## src/rtl/fetch_pkg.sv

```systemverilog
// Shared types and constants for the instruction-fetch sequencer.
package fetch_pkg;

    typedef enum logic [1:0] {
        IDLE = 2'd0,
        RUN  = 2'd1,
        HALT = 2'd2
    } fetch_state_t;

    localparam logic [31:0] NOP_INSTR  = 32'h0000_0000;
    localparam logic [1:0]  ALIGN_MASK = 2'b11;

    // A redirect target is usable only when it lands on a word boundary.
    function automatic logic is_misaligned(input logic [31:0] addr);
        return (addr[1:0] & ALIGN_MASK) != 2'b00;
    endfunction

endpackage

```

## src/rtl/sat_counter.sv

```systemverilog
// Up-counter that sticks at all-ones; synchronous active-low clear.
module sat_counter #(
    parameter int WIDTH = 16
) (
    input  logic             clk,
    input  logic             clr_n,
    input  logic             en,
    output logic [WIDTH-1:0] count
);

    localparam logic [WIDTH-1:0] ONE = {{(WIDTH-1){1'b0}}, 1'b1};

    logic [WIDTH-1:0] count_reg;
    logic [WIDTH-1:0] count_next;

    always_comb begin
        count_next = count_reg;
        if (en && (count_reg != {WIDTH{1'b1}})) begin
            count_next = count_reg + ONE;
        end
    end

    always_ff @(posedge clk) begin
        if (!clr_n) begin
            count_reg <= '0;
        end else begin
            count_reg <= count_next;
        end
    end

    assign count = count_reg;

endmodule

```

## src/rtl/fetch_ctrl.sv

```systemverilog
// Instruction-fetch sequencer: owns the PC, loads IF/ID from a same-cycle
// instruction memory and honours halt, redirect and stall commands.
module fetch_ctrl
    import fetch_pkg::*;
#(
    parameter logic [31:0] RESET_PC    = 32'h0000_0000,
    parameter int          IMEM_WORDS  = 256,
    parameter int          STALL_CNT_W = 16
) (
    input  logic                   clk,
    input  logic                   rst_n,
    input  logic                   start,
    input  logic                   halt_req,
    input  logic                   stall,
    input  logic                   redirect,
    input  logic [31:0]            redirect_pc,
    output logic [31:0]            imem_addr,
    input  logic [31:0]            imem_data,
    output logic [31:0]            if_id_instr,
    output logic [31:0]            if_id_pc,
    output logic                   if_id_valid,
    output logic                   running,
    output logic                   halted,
    output logic                   fault,
    output logic [31:0]            fetch_count,
    output logic [STALL_CNT_W-1:0] stall_count
);

    localparam logic [31:0] FETCH_LIMIT = 32'(IMEM_WORDS * 4);

    fetch_state_t state_reg, state_next;
    logic [31:0]  pc_reg, pc_next;
    logic [31:0]  instr_reg, instr_next;
    logic [31:0]  id_pc_reg, id_pc_next;
    logic         valid_reg, valid_next;
    logic         fault_reg, fault_next;
    logic [31:0]  fetch_count_reg, fetch_count_next;
    logic         stall_en;

    // Priority inside RUN: halt, bad redirect, redirect, stall, limit, fetch.
    always_comb begin
        state_next       = state_reg;
        pc_next          = pc_reg;
        instr_next       = instr_reg;
        id_pc_next       = id_pc_reg;
        valid_next       = valid_reg;
        fault_next       = fault_reg;
        fetch_count_next = fetch_count_reg;
        stall_en         = 1'b0;

        case (state_reg)
            IDLE: begin
                if (halt_req) begin
                    state_next = HALT;
                end else if (start) begin
                    state_next = RUN;
                end
            end
            RUN: begin
                if (halt_req) begin
                    state_next = HALT;
                    valid_next = 1'b0;
                end else if (redirect && is_misaligned(redirect_pc)) begin
                    fault_next = 1'b1;
                    state_next = HALT;
                    valid_next = 1'b0;
                end else if (redirect) begin
                    // Squash wins over stall so the bubble is never frozen in place.
                    pc_next    = redirect_pc;
                    instr_next = NOP_INSTR;
                    valid_next = 1'b0;
                end else if (stall) begin
                    stall_en = 1'b1;
                end else if (pc_reg >= FETCH_LIMIT) begin
                    state_next = HALT;
                    valid_next = 1'b0;
                end else begin
                    instr_next       = imem_data;
                    id_pc_next       = pc_reg;
                    valid_next       = 1'b1;
                    pc_next          = pc_reg + 32'd4;
                    fetch_count_next = fetch_count_reg + 32'd1;
                end
            end
            HALT: begin
                valid_next = 1'b0;
            end
            default: begin
                state_next = IDLE;
            end
        endcase
    end

    always_ff @(posedge clk) begin
        if (!rst_n) begin
            state_reg       <= IDLE;
            pc_reg          <= RESET_PC;
            instr_reg       <= NOP_INSTR;
            id_pc_reg       <= 32'h0;
            valid_reg       <= 1'b0;
            fault_reg       <= 1'b0;
            fetch_count_reg <= 32'h0;
        end else begin
            state_reg       <= state_next;
            pc_reg          <= pc_next;
            instr_reg       <= instr_next;
            id_pc_reg       <= id_pc_next;
            valid_reg       <= valid_next;
            fault_reg       <= fault_next;
            fetch_count_reg <= fetch_count_next;
        end
    end

    sat_counter #(
        .WIDTH(STALL_CNT_W)
    ) u_stall_cnt (
        .clk  (clk),
        .clr_n(rst_n),
        .en   (stall_en),
        .count(stall_count)
    );

    assign imem_addr   = pc_reg;
    assign if_id_instr = instr_reg;
    assign if_id_pc    = id_pc_reg;
    assign if_id_valid = valid_reg;
    assign running     = (state_reg == RUN);
    assign halted      = (state_reg == HALT);
    assign fault       = fault_reg;
    assign fetch_count = fetch_count_reg;

endmodule

```

## config.mk

```make
export PLATFORM = ihp-sg13g2
export DESIGN_NAME = fetch_ctrl
export DESIGN_NICKNAME = d
export VERILOG_FILES = /design/src/rtl/fetch_pkg.sv /design/src/rtl/sat_counter.sv /design/src/rtl/fetch_ctrl.sv
export SDC_FILE = /design/constraint.sdc
export NUM_CORES = 1
export LEC_CHECK = 0
export BUFFER_PORTS_ARGS = -buffer_cell sg13g2_buf_2
export CAP_MARGIN = 40
export CELL_PAD_IN_SITES_DETAIL_PLACEMENT = 0
export CELL_PAD_IN_SITES_GLOBAL_PLACEMENT = 2
export CORE_UTILIZATION = 35
export DETAILED_ROUTE_END_ITERATION = 6
export HOLD_SLACK_MARGIN = 0.1
export PLACE_DENSITY = 0.83
export SLEW_MARGIN = 10
export SYNTH_ARGS = -nofsm -noshare
export SYNTH_HDL_FRONTEND = slang
export SYNTH_SLANG_ARGS = --single-unit
```

## constraint.sdc

```tcl
create_clock -name clk -period 2.35 [get_ports clk]
set_input_delay 0.47 -clock clk [delete_from_list [all_inputs] [get_ports clk]]
set_output_delay 0.47 -clock clk [all_outputs]
set_load 0.01 [all_outputs]
```

==> results of run 1 <==
[per-layer routing]
metal,share of wire,vias up,wire [µm]
Metal1,-,3611,-
Metal2,0.53,3000,17300
Metal3,0.46,58,15300
Metal4,0.010,2,335
Metal5,0.00015,-,5
[where the power goes]
group          internal, W  total (W)  switching (W)
clock network      0.00203    0.00294       0.000911
logic            0.0000653   0.000188       0.000123
registers          0.00343    0.00343     0.00000635
[worst reg2reg max path: cells and delay by family, from the launching register on]
family / cells / stage delay, ns
simple gates: 4 / 1.01
compound gates: 1 / 0.08
flops: 1 / 0.21
buf+inv: 3 / 0.42
[cell usage after synthesis, types with 13 or more instances]
| cell | number | area [µm²] |
|---|---|---|
| dfrbpq_1 | 148 | 7250 |
| inv_1 | 27 | 147 |
| nand3_1 | 83 | 753 |
| nor2_1 | 41 | 298 |
| nand2_1 | 89 | 646 |
| nand4_1 | 23 | 250 |
| and2_1 | 36 | 327 |
| buf_4 | 13 | 189 |
| buf_1 | 33 | 240 |
| xnor2_1 | 16 | 232 |
| buf_2 | 16 | 145 |
| a21oi_1 | 90 | 816 |
| o21ai_1 | 54 | 490 |
| nor3_1 | 15 | 136 |
| nor4_1 | 15 | 163 |
[stage by stage]
| step | total power, W | cells | setup WS [ns] |
|---|---|---|---|
| 2_1_floorplan | 0.00357 | 940 | 0.823 |
| 3_3_place_gp | 0.00365 | 1172 | 0.451 |
| 3_5_place_dp | 0.00365 | 1174 | 0.338 |
| 4_1_cts | 0.00661 | 1235 | 0.457 |
| 5_1_grt | 0.00676 | 1235 | 0.321 |
| 6_report | 0.00656 | 1235 | 0.501 |
[layout by cell type (no fill, tap or decap), types with 2 or more instances in the layout]
cell type	count
or3_1	12
and3_1	9
buf_8	36
buf_4	2
tiehi	148
nand4_1	23
nand2_1	89
nand3b_1	5
nor3_1	15
buf_1	79
inv_1	39
and4_1	8
nor4_2	9
dfrbpq_1	148
nor2_1	41
a22oi_1	8
nor2b_1	2
nand3_1	83
nor2_2	2
buf_16	16
a221oi_1	5
xnor2_1	16
nand2b_1	3
or2_1	2
nor4_1	15
and2_1	36
buf_2	219
a21o_1	6
a21oi_1	90
nand2b_2	2
mux2_1	9
o21ai_1	54
[area by class of cell]
class	count	area (µm²)	area share
clock inverters	12	65.3	0.00362
clock buffers	49	1500	0.0835
inverters	28	158	0.00876
tie cells	148	1070	0.0596
repair buffers	303	2660	0.148
multi-input cells	547	5310	0.295
flip-flops and latches	148	7250	0.402
[worst max path at each step]
stage                   startpoint       endpoint  depth (start not counted)  slack [ns]
global placement    redirect_pc[1]  imem_addr[21]                          8        0.45
global route         imem_addr[23]    if_id_pc[9]                          9        0.32
detailed placement        halt_req    if_id_pc[9]                          9        0.34
finish               imem_addr[14]    if_id_pc[9]                          8        0.50
CTS                  imem_addr[14]    if_id_pc[9]                          8        0.46
floorplan                 redirect   imem_addr[9]                          8        0.82
[logic make-up after synthesis]
| group | count (synthesis) |
|---|---|
| AND/OR/NAND/NOR | 359 |
| AO/OA/AOI/OAI | 163 |
| flip-flops | 148 |
| buffers and inverters | 97 |
| XOR/XNOR | 16 |
| multiplexers | 9 |
| other | 1 |
==> flow_summary.yaml, run 1 <==
placement:
  placed_area_um2: 16500
  gp_congestion: 0.545
  port_buffers: 217
  dp_hpwl_mm: 26.2
synth:
  synth_comb_area_leader: "simple AND/OR/NAND/NOR gates"
  synth-simple-area-share: 0.250
  synth_cells: 793
  synth-xor-area-share: 0.0173
  yosysSeqAreaShare: 0.539
  synth-seq-cells: 148
  synth-compound-area-share: 0.115
  synth_ff_type: "dfrbpq_1"
  ys_types: 35
  avgSynthCellArea_um2: 17.0
  synth_warnings: 1
  syn_area_um2: 13500
  synthMuxAreaShare: 0.0121
route:
  ant_nets: 0
  viasPerCell: 5.40
  drtPass1Iterations: 4
  route.detailed.drc: 0
  via_count: 6671
  wire_per_inst_um: 26.7
  wl_mm: 33.0
  drt-initial-drc-count: 299
cells_and_area:
  num_antenna_cells: 0
  syn_to_final_growth_pct: 33.9
  nFillCells: 2305
  drive_gt1_frac: 0.234
  utilization: 0.477
  nets: 1295
  final_cell_area_um2: 18000
sta:
  fin_skew_ns: 0.00399
  hold_ws_ns: 0.270
  setup_violations: 0
  hold_viol_final: 0
  setup_tns_ns: 0
  drv_fanout: 1
  drv_slew: 0
  slew_headroom: 0.819
  timing.final.crit_period_ns: 1.85
  min_period_over_period: 0.787
  tightestPinTransition_ns: 0.453
  fmax_ghz: 0.541
  rsz0062_at_grt: "no"
clocking:
  cts.repair.resized: 0
  root_buffer: "buf_8"
  clk_latency_ns: 0.37
  clkTransAtPathRegs_ns: 0.03
  cts_buffers: 49
  cts_setup_buffers: 0
  cts-htree-levels: 5
  holdBufCountCts: 0
  clkSinkCount: 148
  clockBufferDepth: 3
  cts_tree: "done"
grt:
  gr-usage-metal3: 0.133
  grt_use_metal2: 0.199
  first_global_vias: 7069
  grt_pass1_wl_mm: 50.1
  globalRouteTotalUtil: 0.0814
  grt_max_degree: 17
  metal4_usage: 0
  antenna_found_initial: 0
  busiest_layer: "Metal2"
  overflow: 0
floorplanning:
  die-area_um2: 53400
  initial_core_util: 0.357
  die_x_um: 231
  row_count: 51
  tap_cells: 0
  core_um2: 37800
  io_pins: 218
  fp.dieH_um: 231
worst_setup_path:
  path_class: "reg2reg"
  end_kind: "register"
  path_cells: "nor4_1 -> nand2_2 -> nor3_1 -> buf_8 -> buf_8 -> buf_1 -> nand2_1 -> a21oi_1"
  r2r_end: "if_id_pc[9]"
  worstRegToRegCells: 8
  worstReg2RegStart: "imem_addr[14]"
  critPathLaunchType: "register"
  r2r_slack_ns: 0.50
  path_max_fanout: 8
  cpMaxStageDelayCell: "nor3_1"
  critical_path_arrival_ns: 2.09
  crit_top_cell: "buf_8"
  cp.required_ns: 2.59
  max_stage_delay_ns: 0.34
  critPathTopFamily: "simple AND/OR/NAND/NOR gates"
  path_buf_inv: 3
run_status:
  violations: "fanout limit"
  status: "complete, but fails checks"
flow_run:
  cap_violations: 0
min_path:
  hold_start: "if_id_pc[12]"
  min_path_type: "reg2reg"
  hold_path_end: "if_id_pc[12]"
  worstHoldPathCells: 1
pwr:
  power_leakage_nw: 1320
  max-vdd-ir-drop_mv: 6.77
  power.density_nw_per_um2: 364
No activity file was read; power rests on OpenSTA's default activity.
==> run 2: changes to the inputs <==
- CORE_UTILIZATION: 35 -> 31
- PLACE_DENSITY: 0.83 -> 0.77
- clock period: 2.35 -> 1.54 ns (I/O delays scaled with it)
==> run 2 against run 1 <==
- the flow still finishes with violations (fanout limit)
- total power rose by 54%
- worst hold slack got worse by 0.15 ns
- design area rose by 6.0%
- die area rose by 11%
- core utilization fell by 2.7 points
- global-route usage fell by 0.37 points
- clock-buffer cell count did not move
- largest cell class unchanged
==> flow_summary.yaml, run 2 (synthesis gave the netlist of run 1 again) <==
run_status:
  status: "complete, but fails checks"
  violations: "fanout limit"
placement:
  dp_cells: 1219
  dp_hpwl_mm: 27.5
  placed_area_um2: 16900
  port_buffers: 217
  gp_congestion: 0.547
route:
  viasPerCell: 5.25
  drtPass1Iterations: 4
  wire_per_inst_um: 26.4
  drt-metal2-wl_mm: 18.4
  route.detailed.drc: 0
  via_count: 6916
  metal4_length_um: 361
  wl_mm: 34.8
  ant_nets: 0
  drt-initial-drc-count: 290
  route.metal3.wl_mm: 16.0
floorplanning:
  core_um2: 42400
  initial_core_util: 0.317
  row_count: 54
  tap_cells: 0
  die_x_um: 243
  die-area_um2: 59200
  fp.dieH_um: 243
  io_pins: 218
min_path:
  worstHoldPathCells: 3
  min_path_type: "in2reg"
  hold_path_end: "if_id_instr[17]"
  hold_start: "imem_data[17]"
cells_and_area:
  nets: 1377
  fin_cells: 1317
  final_cell_area_um2: 19100
  layout_commonest_cell: "buf_2"
  utilization: 0.450
  syn_to_final_growth_pct: 41.9
  num_antenna_cells: 0
  drive_gt1_frac: 0.257
  final_cell_mix: "buf_2 (245), tiehi (148), dfrbpq_1 (144)"
worst_setup_path:
  cp.required_ns: 1.79
  end_kind: "register"
  r2r_end: "imem_addr[7]"
  critPathLaunchType: "register"
  path_class: "reg2reg"
  worstRegToRegCells: 8
  critical_path_arrival_ns: 1.69
  worstReg2RegStart: "imem_addr[29]"
  path_max_fanout: 8
  r2r_slack_ns: 0.1
sta:
  timing.final.crit_period_ns: 1.44
  min_period_over_period: 0.935
  tightestPinTransition_ns: 0.293
  slew_headroom: 0.883
  drv_slew: 0
  hold_viol_final: 0
  fin_skew_ns: 0.00654
  setup_violations: 0
  fmax_ghz: 0.694
  rsz0062_at_grt: "no"
  drv_fanout: 1
  hold_ws_ns: 0.124
clocking:
  clk_latency_ns: 0.37
  cts-htree-levels: 5
  clockBufferDepth: 3
  cts_tree: "done"
  root_buffer: "buf_8"
  clkTransAtPathRegs_ns: 0.03
  clkSinkCount: 148
  cts_buffers: 49
pwr:
  clkPwrFrac: 0.447
  pwr-share-comb: 0.036
  power.internal_w: 0.00849
  power.density_nw_per_um2: 530
  power_leakage_nw: 1560
  p_seq_frac: 0.517
  p_sw_frac: 0.162
  switchingPower_w: 0.00164
  max-vdd-ir-drop_mv: 8.86
grt:
  grt_max_degree: 17
  overflow: 0
  first_global_vias: 7416
  grt_pass1_wl_mm: 52.4
  globalRouteTotalUtil: 0.0777
  antenna_found_initial: 0
flow_run:
  cap_violations: 0
run 2: power by group through the flow:
stage	Clock [W]	Sequential (W)	Combinational, W
finish	0.00453	0.00524	0.000364
floorplan	0	0.00528	0.000160
detailed placement	0	0.00528	0.000310
CTS	0.00464	0.00523	0.000350
global route	0.00484	0.00523	0.000406
global placement	0	0.00528	0.000310
run 2: through the flow:
step	setup TNS [ns]	worst slack [ns]	power, W
floorplan	0	0.175	0.00544
global placement	0	0.0109	0.00559
detailed placement	-0.189	-0.0270	0.00559
CTS	0	0.0391	0.0102
global route	0	0.00106	0.0105
finish	0	0.0997	0.0101
run 2: timing repair:
item / CTS / global route
hold buffers: 24 / 4
endpoints found under the hold margin: 24 / 4
endpoints found under the setup margin: 2 / 89
setup buffers: 1 / 9
resized for setup: 0 / 17
pin swaps: 1 / 8
run 2: area by class of cell:
type	instances	area, µm²
Fill cell	2641	23300
Tie cell	148	1070
Timing Repair Buffer	385	3700
Multi-Input combinational cell	547	5340
Sequential cell	148	7260
Clock buffer	49	1500
Inverter	28	158
Clock inverter	12	65.3
run 2: worst max-delay path by stage:
stage	from	depth (start not counted)	to
5_1_grt	state_reg[1]	8	imem_addr[11]
3_5_place_dp	redirect	9	if_id_pc[3]
2_1_floorplan	redirect	8	imem_addr[9]
6_report	imem_addr[29]	8	imem_addr[7]
3_3_place_gp	redirect	9	if_id_pc[3]
4_1_cts	imem_addr[23]	7	if_id_pc[16]
run 2: routing by layer:
metal   up-vias  part of all wire  GRT usage
Metal4        0             0.010          0
Metal1     3782                 -          -
Metal3       71              0.46      0.130
Metal5        -                 0          0
Metal2     3063              0.53      0.185
run 2: critical path, stage by stage (launching register included):
cell	delay (ns)
dfrbpq_2	0.18
nor4_2	0.19
nand4_1	0.22
buf_1	0.13
or4_1	0.21
buf_8	0.11
buf_1	0.11
a22oi_1	0.10
o21ai_1	0.08
